===== config.mk =====
export PLATFORM = asap7
export DESIGN_NAME = rotation_parser
export DESIGN_NICKNAME = d
export VERILOG_FILES = /design/src/rtl/rotation_parser.sv
export SDC_FILE = /design/constraint.sdc
export NUM_CORES = 1
export LEC_CHECK = 0
export BUFFER_PORTS_ARGS = -buffer_cell BUFx2_ASAP7_75t_R
export CAP_MARGIN = 20
export CORE_MARGIN = 3
export CORE_UTILIZATION = 40
export CORNER = BC
export CTS_CLUSTER_DIAMETER = 50
export DETAILED_ROUTE_END_ITERATION = 16
export PLACE_DENSITY = 0.54
export SETUP_SLACK_MARGIN = 50.0
export SYNTH_ARGS = -nofsm -noshare
export SYNTH_HDL_FRONTEND = slang
export SYNTH_SLANG_ARGS = --single-unit

===== constraint.sdc =====
# times in ps, capacitances in fF
create_clock -name clk -period 620 [get_ports clk]
set_input_delay 62 -clock clk [delete_from_list [all_inputs] [get_ports clk]]
set_output_delay 62 -clock clk [all_outputs]
set_load 0.5 [all_outputs]

===== src/rtl/rotation_parser.sv =====
// Parses an ASCII stream of rotation records ("L68\n", "R48\r\n", ...) into
// signed 32-bit rotations, one record per out_valid/out_ready transfer.
module rotation_parser (
    input  logic        clk,
    input  logic        reset_n,
    input  logic [7:0]  in_data,
    input  logic        in_valid,
    output logic        in_ready,
    output logic [31:0] out_n,
    output logic        out_valid,
    input  logic        out_ready,
    output logic        err,
    output logic [15:0] rec_count
);

    // Handshakes: a byte moves when in_valid & in_ready at a rising edge; a
    // record moves when out_valid & out_ready. out_n is held while stalled.

    typedef enum logic [1:0] {
        S_DIR   = 2'd0,
        S_DIGIT = 2'd1,
        S_EMIT  = 2'd2
    } state_t;

    localparam logic [7:0]  CH_L     = 8'h4C;
    localparam logic [7:0]  CH_R     = 8'h52;
    localparam logic [7:0]  CH_CR    = 8'h0D;
    localparam logic [7:0]  CH_LF    = 8'h0A;
    localparam logic [7:0]  CH_SP    = 8'h20;
    localparam logic [7:0]  CH_0     = 8'h30;
    localparam logic [7:0]  CH_9     = 8'h39;
    localparam logic [35:0] MAG_MAX  = 36'd2147483647;

    state_t      state_q, state_d;
    logic [31:0] mag_q, mag_d;
    logic        neg_q, neg_d;
    logic        dig_q, dig_d;
    logic [31:0] out_n_q, out_n_d;
    logic        err_q, err_d;
    logic [15:0] rec_q, rec_d;
    logic        run_q;

    logic        accept;
    logic        is_digit;
    logic [35:0] mag_ext;

    always_comb begin
        in_ready = run_q && (state_q != S_EMIT);
        accept   = in_valid && in_ready;
        is_digit = (in_data >= CH_0) && (in_data <= CH_9);
        // Wide enough that max*10+9 cannot wrap before the saturation compare.
        mag_ext  = ({4'd0, mag_q} * 36'd10) + {32'd0, in_data[3:0]};
    end

    always_comb begin
        state_d = state_q;
        mag_d   = mag_q;
        neg_d   = neg_q;
        dig_d   = dig_q;
        out_n_d = out_n_q;
        err_d   = err_q;
        rec_d   = rec_q;

        case (state_q)
            S_DIR: begin
                if (accept) begin
                    if ((in_data == CH_L) || (in_data == CH_R)) begin
                        neg_d   = (in_data == CH_L);
                        mag_d   = 32'd0;
                        dig_d   = 1'b0;
                        state_d = S_DIGIT;
                    end else if ((in_data != CH_CR) && (in_data != CH_LF) &&
                                 (in_data != CH_SP)) begin
                        err_d = 1'b1;
                    end
                end
            end

            S_DIGIT: begin
                if (accept) begin
                    if (is_digit) begin
                        dig_d = 1'b1;
                        if (mag_ext > MAG_MAX) begin
                            mag_d = MAG_MAX[31:0];
                            err_d = 1'b1;
                        end else begin
                            mag_d = mag_ext[31:0];
                        end
                    end else if (in_data == CH_CR) begin
                        state_d = S_DIGIT;
                    end else if ((in_data == CH_LF) && dig_q) begin
                        // Two's-complement negate; zero stays zero for "L0".
                        out_n_d = neg_q ? (~mag_q + 32'd1) : mag_q;
                        state_d = S_EMIT;
                    end else begin
                        err_d   = 1'b1;
                        state_d = S_DIR;
                    end
                end
            end

            S_EMIT: begin
                if (out_ready) begin
                    rec_d   = rec_q + 16'd1;
                    state_d = S_DIR;
                end
            end

            default: begin
                state_d = S_DIR;
            end
        endcase
    end

    always_ff @(posedge clk or negedge reset_n) begin
        if (!reset_n) begin
            state_q <= S_DIR;
            mag_q   <= 32'd0;
            neg_q   <= 1'b0;
            dig_q   <= 1'b0;
            out_n_q <= 32'd0;
            err_q   <= 1'b0;
            rec_q   <= 16'd0;
            run_q   <= 1'b0;
        end else begin
            state_q <= state_d;
            mag_q   <= mag_d;
            neg_q   <= neg_d;
            dig_q   <= dig_d;
            out_n_q <= out_n_d;
            err_q   <= err_d;
            rec_q   <= rec_d;
            run_q   <= 1'b1;
        end
    end

    assign out_n     = out_n_q;
    assign out_valid = (state_q == S_EMIT);
    assign err       = err_q;
    assign rec_count = rec_q;

endmodule


===== asap7_excerpts/config.mk =====
# Some lines of asap7/config.mk
# A value set with ?= is a default, which the design's own settings replace.
export DONT_USE_CELLS          = *x1p*_ASAP7* *xp*_ASAP7*
export DONT_USE_CELLS          += SDF* ICG*
export IO_PLACER_H             ?= M4
export IO_PLACER_V             ?= M5
export MIN_ROUTING_LAYER       ?= M2
export MIN_CLK_ROUTING_LAYER   ?= M4
export MAX_ROUTING_LAYER       ?= M7

===== asap7_excerpts/tech.lef =====
# Some lines of asap7/lef/asap7_tech_1x_201209.lef
LAYER M2
  TYPE ROUTING ;
  DIRECTION HORIZONTAL ;
  WIDTH 0.018 ;
  PITCH 0.045 0.036 ;
END M2
LAYER M3
  TYPE ROUTING ;
  DIRECTION VERTICAL ;
  PITCH 0.036 ;
  WIDTH 0.018 ;
END M3
LAYER M4
  TYPE ROUTING ;
  DIRECTION HORIZONTAL ;
  PITCH 0.048 ;
  WIDTH 0.024 ;
END M4
LAYER M5
  TYPE ROUTING ;
  DIRECTION VERTICAL ;
  PITCH 0.048 ;
  WIDTH 0.024 ;
END M5
LAYER M6
  TYPE ROUTING ;
  DIRECTION HORIZONTAL ;
  PITCH 0.064 ;
  WIDTH 0.032 ;
END M6
LAYER M7
  TYPE ROUTING ;
  DIRECTION VERTICAL ;
  PITCH 0.064 ;
  WIDTH 0.032 ;
  TYPE ROUTING ;
  DIRECTION VERTICAL ;
END M7
# Some lines of asap7/lef/asap7sc7p5t_28_R_1x_220121a.lef
SITE asap7sc7p5t
  CLASS CORE ;
  SIZE 0.054 BY 0.270 ;
END asap7sc7p5t

===== asap7_excerpts/setRC.tcl =====
# Some lines of asap7/setRC.tcl
# kohm/um and fF/um, for estimates until the routed wires are extracted.
set_layer_rc -layer M2 -resistance 4.62311E-02 -capacitance 1.84542E-01
set_layer_rc -layer M3 -resistance 3.63251E-02 -capacitance 1.53955E-01
set_layer_rc -layer M4 -resistance 2.03083E-02 -capacitance 1.89434E-01
set_layer_rc -layer M5 -resistance 1.93005E-02 -capacitance 1.71593E-01
set_layer_rc -layer M6 -resistance 1.18619E-02 -capacitance 1.76146E-01
set_layer_rc -layer M7 -resistance 1.25311E-02 -capacitance 1.47030E-01
set_wire_rc -signal -resistance 3.23151E-02 -capacitance 1.73323E-01
set_wire_rc -clock -resistance 5.13971E-02 -capacitance 1.44549E-01

===== asap7_excerpts/cells.lib =====
/* Parts of the Liberty data used for synthesis and timing (excerpt, values as in the source).
   Cells: for some kinds of gate, the type with the most total area after synthesis of run 1. It
   also covers part of the worst setup path after layout of run 1. Delay tables are given for some
   arcs of that path, cut to the rows and columns near its slews and loads. Of an arc's conditions,
   only those that set its delay on the path are kept. All files have the units and conditions of
   the first. Other cells, attributes and tables are omitted. */
/* asap7/lib/NLDM/asap7sc7p5t_AO_RVT_FF_nldm_211120.lib.gz */
library (asap7sc7p5t_AO_RVT_FF_nldm_211120) {
  delay_model : table_lookup;
  capacitive_load_unit (1,ff);
  leakage_power_unit : "1pW";
  time_unit : "1ps";
  voltage_unit : "1V";
  nom_temperature : 0;
  nom_voltage : 0.77;
  operating_conditions (PVT_0P77V_0C) {
    process : 1;
    temperature : 0;
    voltage : 0.77;
  }
  lu_table_template (delay_template_7x7_x1) {
    variable_1 : input_net_transition;
    variable_2 : total_output_net_capacitance;
  }
  cell (AO21x1_ASAP7_75t_R) {
    area : 0.08748;
    leakage_power () {
      value : 82.0151;
    }
    pin (Y) {
      direction : output;
      function : "(A1 * A2) + (B)";
      max_capacitance : 46.08;
    }
    pin (A1) {
      direction : input;
      capacitance : 0.620008;
    }
    pin (A2) {
      direction : input;
      capacitance : 0.634173;
    }
    pin (B) {
      direction : input;
      capacitance : 0.634463;
    }
  }
  cell (AOI21x1_ASAP7_75t_R) {
    area : 0.11664;
    pin (Y) {
      direction : output;
      function : "(!A1 * !B) + (!A2 * !B)";
      max_capacitance : 23.04;
      timing () {
        related_pin : "A2";
        timing_sense : negative_unate;
        timing_type : combinational;
        cell_rise (delay_template_7x7_x1) {
          index_1 ("5, 10");
          index_2 ("0.36, 0.72");
          values ( \
            "6.61904, 7.57595", \
            "7.76555, 8.77546" \
          );
        }
      }
    }
    pin (A1) {
      direction : input;
      capacitance : 1.23979;
    }
    pin (A2) {
      direction : input;
      capacitance : 1.08977;
    }
    pin (B) {
      direction : input;
      capacitance : 1.24162;
    }
  }
}
/* asap7/lib/NLDM/asap7sc7p5t_INVBUF_RVT_FF_nldm_220122.lib.gz */
library (asap7sc7p5t_INVBUF_RVT_FF_nldm_211120) {
  lu_table_template (delay_template_7x7_x1) {
    variable_1 : input_net_transition;
    variable_2 : total_output_net_capacitance;
  }
  cell (INVx1_ASAP7_75t_R) {
    area : 0.04374;
    pin (Y) {
      direction : output;
      function : "!A";
      max_capacitance : 46.08;
      timing () {
        related_pin : "A";
        timing_sense : negative_unate;
        timing_type : combinational;
        cell_rise (delay_template_7x7_x1) {
          index_1 ("5, 10, 20");
          index_2 ("0.72, 1.44, 2.88, 5.76");
          values ( \
            "5.14806, 7.10554, 10.9386, 18.4988", \
            "6.61307, 8.77241, 12.5882, 20.1878", \
            "8.68634, 11.5546, 16.0743, 23.6779" \
          );
        }
      }
    }
    pin (A) {
      direction : input;
      capacitance : 0.683716;
    }
  }
}
/* asap7/lib/NLDM/asap7sc7p5t_OA_RVT_FF_nldm_211120.lib.gz */
library (asap7sc7p5t_OA_RVT_FF_nldm_211120) {
  lu_table_template (delay_template_7x7_x1) {
    variable_1 : input_net_transition;
    variable_2 : total_output_net_capacitance;
  }
  cell (OA21x2_ASAP7_75t_R) {
    area : 0.10206;
    pin (Y) {
      direction : output;
      function : "(A1 * B) + (A2 * B)";
      max_capacitance : 92.16;
      timing () {
        related_pin : "B";
        timing_sense : positive_unate;
        timing_type : combinational;
        when : "(A1 * A2)";
        cell_fall (delay_template_7x7_x1) {
          index_1 ("20, 40");
          index_2 ("1.44, 2.88");
          values ( \
            "17.1927, 19.2881", \
            "21.7549, 23.9414" \
          );
        }
      }
    }
    pin (A1) {
      direction : input;
      capacitance : 0.618357;
    }
    pin (A2) {
      direction : input;
      capacitance : 0.64849;
    }
    pin (B) {
      direction : input;
      capacitance : 0.636321;
    }
  }
}
/* asap7/lib/NLDM/asap7sc7p5t_SIMPLE_RVT_FF_nldm_211120.lib.gz */
library (asap7sc7p5t_SIMPLE_RVT_FF_nldm_250407) {
  lu_table_template (delay_template_7x7) {
    variable_1 : input_net_transition;
    variable_2 : total_output_net_capacitance;
  }
  cell (OR2x2_ASAP7_75t_R) {
    area : 0.08748;
    pin (Y) {
      direction : output;
      function : "(A) + (B)";
      max_capacitance : 92.16;
      timing () {
        related_pin : "B";
        timing_sense : positive_unate;
        timing_type : combinational;
        cell_fall (delay_template_7x7) {
          index_1 ("5, 10, 20, 40, 80, 160");
          index_2 ("1.44, 2.88");
          values ( \
            "16.225, 18.6723", \
            "17.7157, 20.1673", \
            "20.7449, 23.1828", \
            "25.3558, 27.8826", \
            "31.7211, 34.3749", \
            "40.5492, 43.4688" \
          );
        }
      }
    }
    pin (A) {
      direction : input;
      capacitance : 0.574119;
    }
    pin (B) {
      direction : input;
      capacitance : 0.572042;
    }
  }
  cell (XNOR2x2_ASAP7_75t_R) {
    area : 0.16038;
    cell_leakage_power : 154.365;
    leakage_power () {
      value : 154.365;
    }
    pin (Y) {
      direction : output;
      function : "(A * B) + (!A * !B)";
      max_capacitance : 92.16;
      timing () {
        related_pin : "A";
        timing_sense : negative_unate;
        timing_type : combinational;
        when : "!B";
        cell_fall (delay_template_7x7) {
          index_1 ("40, 80");
          index_2 ("1.44, 2.88");
          values ( \
            "31.4746, 34.0404", \
            "35.9253, 38.4857" \
          );
        }
      }
    }
    pin (A) {
      direction : input;
      capacitance : 1.08224;
    }
    pin (B) {
      direction : input;
      capacitance : 1.01434;
    }
  }
}
/* asap7/lib/NLDM/asap7sc7p5t_SEQ_RVT_FF_nldm_220123.lib */
library (asap7sc7p5t_SEQ_RVT_FF_nldm_220123) {
  lu_table_template (delay_template_7x7) {
    variable_1 : input_net_transition;
    variable_2 : total_output_net_capacitance;
  }
  cell (DFFASRHQNx1_ASAP7_75t_R) {
    area : 0.37908;
    leakage_power () {
      value : 190.671;
    }
    pin (QN) {
      direction : output;
      function : "IQN";
      max_capacitance : 46.08;
      timing () {
        related_pin : "CLK";
        timing_sense : non_unate;
        timing_type : rising_edge;
        cell_fall (delay_template_7x7) {
          index_1 ("20, 40");
          index_2 ("5.76, 11.52, 23.04");
          values ( \
            "60.73, 76.2625, 103.966", \
            "64.8754, 80.4174, 108.155" \
          );
        }
      }
    }
    pin (CLK) {
      direction : input;
      capacitance : 0.503152;
    }
    pin (D) {
      direction : input;
      capacitance : 0.623429;
    }
    pin (RESETN) {
      direction : input;
      capacitance : 0.802909;
    }
    pin (SETN) {
      direction : input;
      capacitance : 1.16446;
    }
    ff (IQN,IQNN) {
      clear : "!SETN";
      clocked_on : "CLK";
      next_state : "!D";
      preset : "!RESETN";
    }
  }
}

**Use of the excerpt's cells after synthesis of run 1**

Instances and area:

| cell | count | total area (um^2) |
|---|---|---|
| DFFASRHQNx1 | 85 | 32.222 |
| XNOR2x2 | 93 | 14.915 |
| AO21x1 | 97 | 8.486 |
| INVx1 | 119 | 5.205 |
| OA21x2 | 39 | 3.980 |
| OR2x2 | 35 | 3.062 |
| AOI21x1 | 21 | 2.449 |
| types not in the excerpt (42) | 745 | 83.718 |
| total | 1234 | 154.038 |

**Cell delays on the worst setup path of the routed design of run 1**

Loads are pin plus wire capacitance. Wire resistance can move a delay away from a plain table lookup.

- Path type: flip-flop to flip-flop
- Launch clock arrival: 48.8 ps

Arc by arc:

| cell | arc | edges | input wire delay (ps) | input slew (ps) | fanout | load capacitance (fF) | arc delay (ps) |
|---|---|---|---|---|---|---|---|
| DFFASRHQNx1 | CLK to QN | rise to fall | 0.0 | 20.4 | 10 | 8.77 | 67.9 |
| OR2x2 | A to Y | fall to fall | 2.0 | 58.6 | 3 | 2.44 | 27.5 |
| OR2x2 | B to Y | fall to fall | 0.1 | 11.8 | 1 | 0.74 | 17.0 |
| INVx1 | A to Y | fall to rise | 0.1 | 6.2 | 1 | 2.39 | 9.9 |
| FAx1 | B to CON | rise to fall | 0.2 | 16.5 | 4 | 4.16 | 29.5 |
| OR2x2 | B to Y | fall to fall | 0.2 | 48.5 | 1 | 1.28 | 26.4 |
| OAI22x1 | B1 to Y | fall to rise | 0.1 | 9.7 | 1 | 0.75 | 10.2 |
| AO22x2 | B1 to Y | rise to rise | 0.1 | 19.9 | 2 | 2.92 | 21.0 |
| OAI21x1 | B to Y | rise to fall | 0.4 | 13.8 | 7 | 7.61 | 22.5 |
| AOI22x1 | B2 to Y | fall to rise | 1.1 | 40.0 | 6 | 6.72 | 32.3 |
| XNOR2x2 | A to Y | rise to fall | 0.3 | 48.3 | 1 | 0.69 | 31.0 |
| OR5x1 | E to Y | fall to fall | 0.1 | 7.4 | 2 | 1.58 | 35.5 |
| OR5x1 | E to Y | fall to fall | 0.2 | 16.3 | 2 | 1.82 | 37.6 |
| OR4x1 | D to Y | fall to fall | 0.4 | 17.8 | 2 | 2.01 | 32.1 |
| OA31x2 | A2 to Y | fall to fall | 0.1 | 16.9 | 19 | 29.49 | 45.8 |
| BUFx6f | A to Y | fall to fall | 2.7 | 88.7 | 14 | 17.82 | 34.2 |
| OA21x2 | B to Y | fall to fall | 3.6 | 25.3 | 1 | 1.14 | 17.9 |
| AOI21x1 | A2 to Y | fall to rise | 0.1 | 7.3 | 1 | 0.70 | 8.1 |
| AO21x1 | B to Y | rise to rise | 0.1 | 16.7 | 1 | 0.69 | 13.2 |

- Arrival: 580.6 ps
- Data required time: 655.8 ps
- Setup slack: 75.1 ps

==> flow_metrics.env, run 1 <==
export IMPL_grt_pass1_wl_mm=5.582
export IMPL_layout_commonest_cell="INVx1"
export IMPL_period_needed_ps=544.9
export IMPL_worstSetupPathType="reg -> reg"
export IMPL_cp_common_cell="OR2x2"
export IMPL_synth_xor_area_share_pct=15.13
export IMPL_gp_congestion=0.5758
export IMPL_yosys_area_top_type="DFFASRHQNx1"
export IMPL_power_w=0.0005679
export IMPL_fin_area_sq_um=163.2
export IMPL_vias=11470
export IMPL_crit_path_max_incr_delay_ps=68
export IMPL_worstSkewPairLatency_ps=50
export IMPL_route_m3_wl_mm=1.964
export IMPL_synth_compound_area_share_pct=23.02
export IMPL_postSynthAreaPerCell_sq_um=0.1248
export IMPL_synthAdderAreaFrac_pct=1.382
export IMPL_p_leak_nw=108.8
export IMPL_core_sq_um=374.7
export IMPL_ctsHtreeMaxLevel=3
export IMPL_cts_hold_fix_buffers=0
export IMPL_grt_pass1_vias=10070
export IMPL_drive_gt1_share_pct=33.96
export IMPL_row_count=71
export IMPL_ir_drop_mv=1.474
export IMPL_cts_root_buf="BUFx4"
export IMPL_register_area_sq_um=32.22
export IMPL_path_clk_slew_ps=21
export IMPL_clock_skew_final_ps=3.729
export IMPL_num_io_pins=63
export IMPL_clock_sinks=85
export IMPL_drc=0
export IMPL_grt_util_all_layers_pct=6.590
export IMPL_cts_tree="built"
export IMPL_cts_buffers=9
export IMPL_die_y_microns=25.62
export IMPL_wl_per_cell_microns=2.504
export IMPL_ys_flop_type="DFFASRHQNx1"
export IMPL_wirelength_mm=3.703
export IMPL_fin_crit_sh_pct=87.88
export IMPL_finalSetupViolCount=0
export IMPL_cts_setup_buffers=0
export IMPL_port_buffers=62
export IMPL_synth_comb_area_leader="simple AND/OR/NAND/NOR gates"
export IMPL_die_area_sq_um=656.5
export IMPL_wl_m4_microns=238
export IMPL_hold_path_class="in -> async"
export IMPL_area_delta_synth_final_pct=5.963
export IMPL_cts_resized=0
export IMPL_ys_top_cells_by_area="DFFASRHQNx1, XNOR2x2, AO21x1"
export IMPL_placed_area_sq_um=160.7
export IMPL_ys_ff_latch=85
export IMPL_nets=1348
export IMPL_critPathLaunchType="register"
export IMPL_drv_slew=0
export IMPL_synth_top_cell_area_share_pct=20.92
export IMPL_worstPathCellList="OR2x2 -> OR2x2 -> INVx1 -> FAx1 -> OR2x2 -> OAI22x1 -> AO22x2 -> OAI21x1 -> AOI22x1 -> XNOR2x2 -> OR5x1 -> OR5x1 -> OR4x1 -> OA31x2 -> BUFx6f -> OA21x2 -> AOI21x1 -> AO21x1"
export IMPL_fmax_mhz=1835
export IMPL_path_max_fanout=19
export IMPL_synth_area_sq_um=154.0
export IMPL_ys_seq_area_share_pct=20.92
export IMPL_first_pass_iters=4
export IMPL_maxCapViolations=0
export IMPL_yosys_warnings=1
export IMPL_tns_ps=0
export IMPL_required_ps=656
export IMPL_outcome="completed"
export IMPL_p_per_area_nw_per_um2=3479
export IMPL_dieWidth_microns=25.62
export IMPL_final_cell_mix="INVx1, AO21x1, XNOR2x2"
export IMPL_ant_nets=0
export IMPL_r2r_slack_ps=75
export IMPL_synthSimpleGateAreaFrac_pct=31.49
export IMPL_vias_per_cell=7.753
export IMPL_drt_iter0_drc=223
export IMPL_tightestPinTransition_ps=195.4
export IMPL_cp_arrival_ps=581
export IMPL_clockBufferDepth=2
export IMPL_grt_max_degree=55
export IMPL_wl_m2_mm=1.447
export IMPL_synth_distinct_cells=49
export IMPL_place_hpwl_mm=2.933
export IMPL_cpMaxStageDelayCell="DFFASRHQNx1"
export IMPL_syn_inst=1234
export IMPL_hold_violations=0
export IMPL_max_slew_margin_pct=38.94
export IMPL_rsz0062_at_grt="no"
export IMPL_diodes=0
export IMPL_critPathCaptureType="register"
export IMPL_synthArstFlopShare_pct=100.0
export IMPL_fill_cells=2010
export IMPL_grt_overflow_total=0
export IMPL_multi_input_area_sq_um=109.4
export IMPL_initial_utilization_pct=41.11
## synth_stat cells, types with 3 or more instances
cell type	n
AOI211x1	6
OA21x2	39
AND3x1	90
AO221x1	7
BUFx3	10
MAJx2	10
AOI221x1	6
AO22x2	27
NOR2x1	64
DFFASRHQNx1	85
OAI22x1	7
NOR3x1	6
BUFx12f	4
AO211x2	6
OA211x2	7
OR5x1	10
NAND2x1	65
BUFx6f	8
XNOR2x2	93
BUFx2	53
AND4x1	41
NAND3x1	36
AOI22x1	8
AND5x2	3
AO22x1	8
OA31x2	3
AO21x1	97
AO31x2	4
FAx1	4
OAI21x1	40
AND5x1	9
OR3x1	48
OR4x1	12
OA22x2	4
AOI21x1	21
INVx1	119
AND2x2	75
AO32x1	4
OR2x2	35
XOR2x2	48
## final cells by class
type	count	area share, %
Clock inverter	4	0.3841
Sequential cell	85	19.74
Inverter	120	3.243
Multi-Input combinational cell	952	67.03
Timing Repair Buffer	78	3.805
Clock buffer	12	0.9558
Tie cell	86	2.305
Tap cell	142	2.537
## worst max-delay path: cells and delay by family, from the launching register on
| family | cells | cell delay [ps] |
|---|---|---|
| flip-flops | 1 | 68 |
| AND/OR/NAND/NOR | 6 | 176 |
| AO/OA/AOI/OAI | 8 | 171 |
| adder cells (fa/ha/maj) | 1 | 30 |
| XOR/XNOR | 1 | 31 |
| buffers and inverters | 2 | 44 |
## state kept, by name, summed over array words and instances, names as in the netlist
| name | cells |
|---|---|
| dig_q | 1 |
| mag_q | 31 |
| err | 1 |
| out_n | 32 |
| rec_count | 16 |
| run_q | 1 |
| state_q | 2 |
| neg_q | 1 |
## logic make-up (layout without fill, tap and decap cells)
group / after synthesis / in the layout
adder cells (fa/ha/maj): 14 / 14
flip-flops: 85 / 85
buffers and inverters: 196 / 214
AO/OA/AOI/OAI: 297 / 297
other: 1 / 86
AND/OR/NAND/NOR: 496 / 496
XOR/XNOR: 145 / 145
## layer usage
layer / track usage [%] / vias to the layer above / part of all wire, %
M5: 0.8239 / 0 / 1.4
M6: 0 / 0 / 0
M3: 14.48 / 472 / 53
M2: 15.01 / 6549 / 39
M1: - / 4385 / -
M7: 0 / - / 0
M4: 1.163 / 60 / 6.4
## through the flow
step	hold WS [ps]	instances	worst slack (ps)	util (%)
after CTS	29.20	1477	62.85	43.46
after global routing	28.58	1479	54.35	43.56
final	27.74	1479	75.13	43.56
after global placement	37.21	1461	73.90	42.88
after detailed placement	37.28	1461	67.69	42.88
after floorplan	35.81	1319	113.1	-
## power by group
part,internal (W),switching [W]
logic,0.000104,0.000154
clock network,0.0000692,0.0000799
registers,0.000150,0.0000113
total,0.000323,0.000245
## final timing paths
| kind | to | startpoint | cells after the start |
|---|---|---|---|
| worst max-delay path | mag_q[27]$_DFFE_PN0P_ | mag_q[0]$_DFFE_PN0P_ | 18 |
| worst min-delay path | out_n[1]$_DFFE_PN0P_ | reset_n | 1 |
| worst max register to register | mag_q[27]$_DFFE_PN0P_ | mag_q[0]$_DFFE_PN0P_ | 18 |
| worst min register to register | err$_DFFE_PN0P_ | err$_DFFE_PN0P_ | 1 |
| max in group asynchronous | out_n[19]$_DFFE_PN0P_ | reset_n | 2 |
| min in group clk | state_q[1]$_DFFE_PN0P_ | out_ready | 3 |
Note: power is estimated with default switching activity, not from simulation.
==> inputs of run 2 (changes only) <==
- CELL_PAD_IN_SITES_DETAIL_PLACEMENT: unset -> 0
- CELL_PAD_IN_SITES_GLOBAL_PLACEMENT: unset -> 1
- CORE_UTILIZATION: 40 -> 50
- PLACE_DENSITY: 0.54 -> 0.79
==> flow_metrics.env, run 2 (synthesized netlist as in run 1, its figures left out) <==
export IMPL_path_max_fanout=11
export IMPL_wl_m2_mm=1.390
export IMPL_finalNonFillerCells=1478
export IMPL_r2r_slack_ps=72
export IMPL_ant_nets=0
export IMPL_grt_util_all_layers_pct=7.467
export IMPL_place_hpwl_mm=2.841
export IMPL_ir_drop_mv=1.867
export IMPL_hold_violations=0
export IMPL_die_area_sq_um=554.7
export IMPL_rsz0062_at_grt="no"
export IMPL_grt_overflow_total=0
export IMPL_drt_iter0_drc=250
export IMPL_area_delta_synth_final_pct=6.644
export IMPL_cts_buffers=9
export IMPL_final_cell_mix="INVx1, AO21x1, XNOR2x2"
export IMPL_initial_utilization_pct=50.95
export IMPL_port_buffers=62
export IMPL_critPathLaunch="mag_q[3]$_DFFE_PN0P_"
export IMPL_num_io_pins=63
export IMPL_grt_pass1_wl_mm=5.474
export IMPL_tns_ps=0
export IMPL_maxCapViolations=0
export IMPL_critPathCaptureType="register"
export IMPL_tightestPinTransition_ps=193.6
export IMPL_dieWidth_microns=23.55
export IMPL_cts_tree="built"
export IMPL_r2r_end="mag_q[0]$_DFFE_PN0P_"
export IMPL_timing_final_ws_setup_ps=71.85
export IMPL_layout_commonest_cell="INVx1"
export IMPL_max_slew_margin_pct=39.51
export IMPL_vias_per_cell=7.831
export IMPL_grt_max_degree=55
export IMPL_register_area_sq_um=32.22
export IMPL_gp_congestion=0.5755
export IMPL_fin_crit_sh_pct=88.41
export IMPL_cts_root_buf="BUFx4"
export IMPL_r2r_start="mag_q[3]$_DFFE_PN0P_"
export IMPL_route_m3_wl_mm=1.847
export IMPL_largest_reg_flops=32
export IMPL_ctsHtreeMaxLevel=3
export IMPL_fmax_mhz=1824
export IMPL_p_per_area_nw_per_um2=3376
export IMPL_clock_skew_final_ps=4.375
export IMPL_fill_cells=1657
export IMPL_cp_endpoint="mag_q[0]$_DFFE_PN0P_"
export IMPL_critPathLaunchType="register"
export IMPL_power_w=0.0005545
export IMPL_cp_arrival_ps=584
export IMPL_dp_cells=1461
export IMPL_core_sq_um=302.3
export IMPL_cts_hold_fix_buffers=0
export IMPL_wirelength_mm=3.575
export IMPL_grt_pass1_vias=10050
export IMPL_vias=11570
export IMPL_die_y_microns=23.55
export IMPL_dp_slack_ps=80.06
export IMPL_worstSkewPairLatency_ps=50
export IMPL_required_ps=656
export IMPL_clock_sinks=85
export IMPL_multi_input_area_sq_um=109.4
export IMPL_outcome="completed"
export IMPL_hold_path_class="in -> async"
export IMPL_path_clk_slew_ps=24
export IMPL_timing_hold_ws_ps=18.97
export IMPL_drive_gt1_share_pct=34.59
export IMPL_first_pass_iters=4
export IMPL_drc=0
export IMPL_cts_setup_buffers=0
export IMPL_finalSetupViolCount=0
export IMPL_cts_resized=0
export IMPL_nets=1361
export IMPL_worstSetupPathType="reg -> reg"
export IMPL_clockBufferDepth=2
export IMPL_drv_slew=0
export IMPL_row_count=64
export IMPL_p_leak_nw=110.4
export IMPL_diodes=0
export IMPL_period_needed_ps=548.2
export IMPL_r2r_cells=18
export IMPL_wl_m4_microns=250
export IMPL_wl_per_cell_microns=2.419
-- run 2: cell type report --
class | instances | area share, %
flip-flops and latches | 85 | 19.61
tie cells | 86 | 2.290
well taps | 128 | 2.272
repair buffers | 91 | 4.455
multi-input cells | 952 | 66.60
clock buffers | 9 | 0.5592
inverters | 120 | 3.222
clock inverters | 7 | 0.9852
-- run 2: critical path, cell delays in order, from the launching register on --
cell         delay, ps
DFFASRHQNx1         47
BUFx3               25
OR2x2               21
INVx1               14
FAx1                29
OR2x2               26
OAI22x1             10
AO22x2              20
OAI21x1             22
AOI22x1             34
XNOR2x2             32
OR5x1               35
OR5x1               38
OR4x1               28
OR5x1               33
AND5x1              43
BUFx6f              31
NAND3x1             15
AO22x1              21
-- run 2: routing by layer --
metal,part of all wire (%),GRT usage (%)
M2,39,17.31
M3,52,15.98
M4,7.0,1.236
M5,2.4,1.277
M6,0,0
M7,0,0
-- run 2: metrics by stage --
step                      instance area [sq um]  util (%)
after global routing                      164.3     54.34
after floorplan                           157.8         -
after global placement                    161.5     53.42
after detailed placement                  161.5     53.42
after CTS                                 164.0     54.26
final                                     164.3     54.34
-- run 2: how the worst min path moves through the flow --
stage | startpoint | endpoint | slack, ps
2_1_floorplan | err$_DFFE_PN0P_ | err$_DFFE_PN0P_ | 36
3_3_place_gp | err$_DFFE_PN0P_ | err$_DFFE_PN0P_ | 38
3_5_place_dp | err$_DFFE_PN0P_ | err$_DFFE_PN0P_ | 38
4_1_cts | reset_n | out_n[1]$_DFFE_PN0P_ | 27
5_1_grt | reset_n | out_n[1]$_DFFE_PN0P_ | 22
6_report | reset_n | out_n[1]$_DFFE_PN0P_ | 19
-- run 2: report_power, final --
part,internal [W],switching [W],total [W]
Sequential,0.000150,0.0000104,0.000160
Combinational,0.000106,0.000155,0.000261
Clock,0.0000456,0.0000876,0.000133
Total,0.000301,0.000253,0.000555
==> inputs of run 3 (changes only) <==
- ABC_AREA: unset -> 1
- CORE_UTILIZATION: 50 -> 51
- PLACE_DENSITY: 0.79 -> 0.8
==> flow_metrics.env, run 3 <==
export IMPL_max_slew_margin_pct=35.32
export IMPL_critPathLaunchType="register"
export IMPL_cts_tree="built"
export IMPL_critPathCaptureType="register"
export IMPL_syn_inst=1255
export IMPL_die_area_sq_um=561.0
export IMPL_hold_path_class="in -> async"
export IMPL_drc=0
export IMPL_final_cell_mix="NOR2x1, INVx1, NAND2x1"
export IMPL_synth_top_cell_area_share_pct=20.20
export IMPL_area_delta_synth_final_pct=5.813
export IMPL_cts_root_buf="BUFx4"
export IMPL_outcome="completed"
export IMPL_fill_cells=1679
export IMPL_drt_iter0_drc=139
export IMPL_num_io_pins=63
export IMPL_die_y_microns=23.69
export IMPL_grt_overflow_total=0
export IMPL_wl_m2_mm=1.294
export IMPL_grt_util_all_layers_pct=7.148
export IMPL_drv_slew=0
export IMPL_finalSetupViolCount=0
export IMPL_vias_per_cell=6.777
export IMPL_final_util_pct=55.32
export IMPL_row_count=64
export IMPL_initial_utilization_pct=52.28
export IMPL_rsz0062_at_grt="no"
export IMPL_fin_crit_sh_pct=85.03
export IMPL_synth_area_sq_um=159.5
export IMPL_route_m3_wl_mm=1.731
export IMPL_worstSkewPairLatency_ps=51
export IMPL_multi_input_area_sq_um=112.5
export IMPL_synthArstFlopShare_pct=100.0
export IMPL_place_hpwl_mm=2.837
export IMPL_dieWidth_microns=23.69
export IMPL_period_needed_ps=527.2
export IMPL_first_pass_iters=4
export IMPL_cp_arrival_ps=561
export IMPL_core_sq_um=305.1
export IMPL_ys_top_cells_by_count="NOR2x1, INVx1, NAND2x1"
export IMPL_drive_gt1_share_pct=29.02
export IMPL_tns_ps=0
export IMPL_postSynthAreaPerCell_sq_um=0.1271
export IMPL_yosys_area_top_type="DFFASRHQNx1"
export IMPL_ctsHtreeMaxLevel=3
export IMPL_port_buffers=62
export IMPL_fmax_mhz=1897
export IMPL_required_ps=654
export IMPL_dp_slack_ps=64.49
export IMPL_ys_flop_type="DFFASRHQNx1"
export IMPL_clock_skew_final_ps=4.881
export IMPL_gp_congestion=0.5882
export IMPL_wl_m4_microns=229
export IMPL_largest_reg_flops=32
export IMPL_layout_commonest_cell="NOR2x1"
export IMPL_tightestPinTransition_ps=207.0
export IMPL_yosys_cell_count_top_type="NOR2x1"
export IMPL_wl_per_cell_microns=2.209
export IMPL_wirelength_mm=3.335
export IMPL_ys_seq_area_share_pct=20.20
export IMPL_clockBufferDepth=2
export IMPL_maxCapViolations=0
export IMPL_timing_final_ws_setup_ps=92.84
export IMPL_grt_pass1_wl_mm=5.190
export IMPL_path_clk_slew_ps=25
export IMPL_cts_buffers=9
export IMPL_hold_violations=0
export IMPL_p_per_area_nw_per_um2=11830
export IMPL_grt_max_degree=65
export IMPL_synth_distinct_cells=41
export IMPL_register_area_sq_um=32.22
export IMPL_ir_drop_mv=3.014
export IMPL_diodes=0
export IMPL_path_max_fanout=15
export IMPL_nets=1393
export IMPL_clock_sinks=85
export IMPL_p_leak_nw=106.3
export IMPL_vias=10230
export IMPL_ys_ff_latch=85
export IMPL_worstSetupPathType="reg -> reg"
export IMPL_ys_top_cells_by_area="DFFASRHQNx1, XOR2x2, NOR2x1"
export IMPL_yosys_warnings=1
export IMPL_ant_nets=0
export IMPL_grt_pass1_vias=9462
run 3: changes by cell type after synthesis, sizes merged, moves of 42 or more:
cell,delta
NOR2,+135
OAI21,+57
AND2,-50
AND3,-65
INV,+66
OR3,-47
AOI21,+42
XNOR2,-71
XOR2,+91
NAND2,+122
run 3: where the power goes:
part | internal, W | total, W | switching [W]
clock network | 0.0000437 | 0.000128 | 0.0000842
registers | 0.000197 | 0.000302 | 0.000105
logic | 0.000701 | 0.00157 | 0.000866
total | 0.000941 | 0.00200 | 0.00106
run 3: stage by stage:
stage | power (W) | cells | hold slack, ps | area (sq um)
6_report | 0.001996 | 1510 | 15.00 | 168.8
5_1_grt | 0.002068 | 1510 | 16.29 | 168.8
4_1_cts | 0.002000 | 1508 | 17.30 | 168.6
3_5_place_dp | 0.001871 | 1492 | 39.69 | 166.6
2_1_floorplan | 0.001802 | 1340 | 35.80 | 163.2
3_3_place_gp | 0.001862 | 1490 | 39.54 | 166.2
run 3: routing by layer:
metal | track usage [%] | vias up | part of all wire [%]
M1 | - | 4021 | -
M2 | 16.20 | 5748 | 39
M3 | 15.38 | 400 | 52
M4 | 1.564 | 65 | 6.9
M5 | 1.075 | 0 | 2.4
M6 | 0 | 0 | 0
M7 | 0 | - | 0
run 3: cell families (layout without fill, tap and decap cells):
group,Yosys count,after routing,synth area share [%]
flops,85,85,20.20
compound gates,230,230,15.82
fa+ha+maj,6,6,0.6764
simple gates,533,533,37.31
other cells,1,86,0.02742
buf+inv,235,277,9.240
xor+xnor,165,165,16.73
run 3: area by class of cell:
class	count	area share, %
clock inverter	7	0.6478
inverter	186	5.053
timing repair buffer	75	3.559
clock buffer	9	0.5442
tie	86	2.229
sequential	85	19.09
multi-input combinational	934	66.67
tap	128	2.211
run 3: worst paths after layout:
check | slack [ps] | depth (start not counted) | end | startpoint
worst max-delay path | 93 | 20 | mag_q[0]$_DFFE_PN0P_ | mag_q[3]$_DFFE_PN0P_
worst min register to register | 39 | 1 | err$_DFFE_PN0P_ | err$_DFFE_PN0P_
worst min-delay path | 15 | 1 | rec_count[11]$_DFFE_PN0P_ | reset_n
min in group clk | 30 | 3 | state_q[1]$_DFFE_PN0P_ | out_ready
worst max register to register | 93 | 20 | mag_q[0]$_DFFE_PN0P_ | mag_q[3]$_DFFE_PN0P_
max in group asynchronous | 492 | 2 | mag_q[0]$_DFFE_PN0P_ | reset_n
run 3: what timing repair did:
| item | 4_1_cts | 5_1_grt |
|---|---|---|
| gates resized for setup | 0 | 0 |
| hold buffers | 0 | 0 |
| setup buffers | 0 | 2 |
| endpoints found under the setup margin | 0 | 22 |
run 3: worst max-delay path, cell delays in order, from the launching register on:
cell and delay [ps]:
DFFASRHQNx1 73, XOR2x2 40, NAND2x1 10, INVx1 12, FAx1 22, INVx1 24
OAI21x1 13, OAI21x1 15, NAND2x1 14, NAND2x1 17, XOR2x2 31, NAND2x2 13
NOR2x2 18, NAND3x1 26, NOR3x2 16, NAND3x1 16, NAND2x2 11, NAND3x2 55
BUFx6f 36, NOR3x1 14, OAI21x1 11
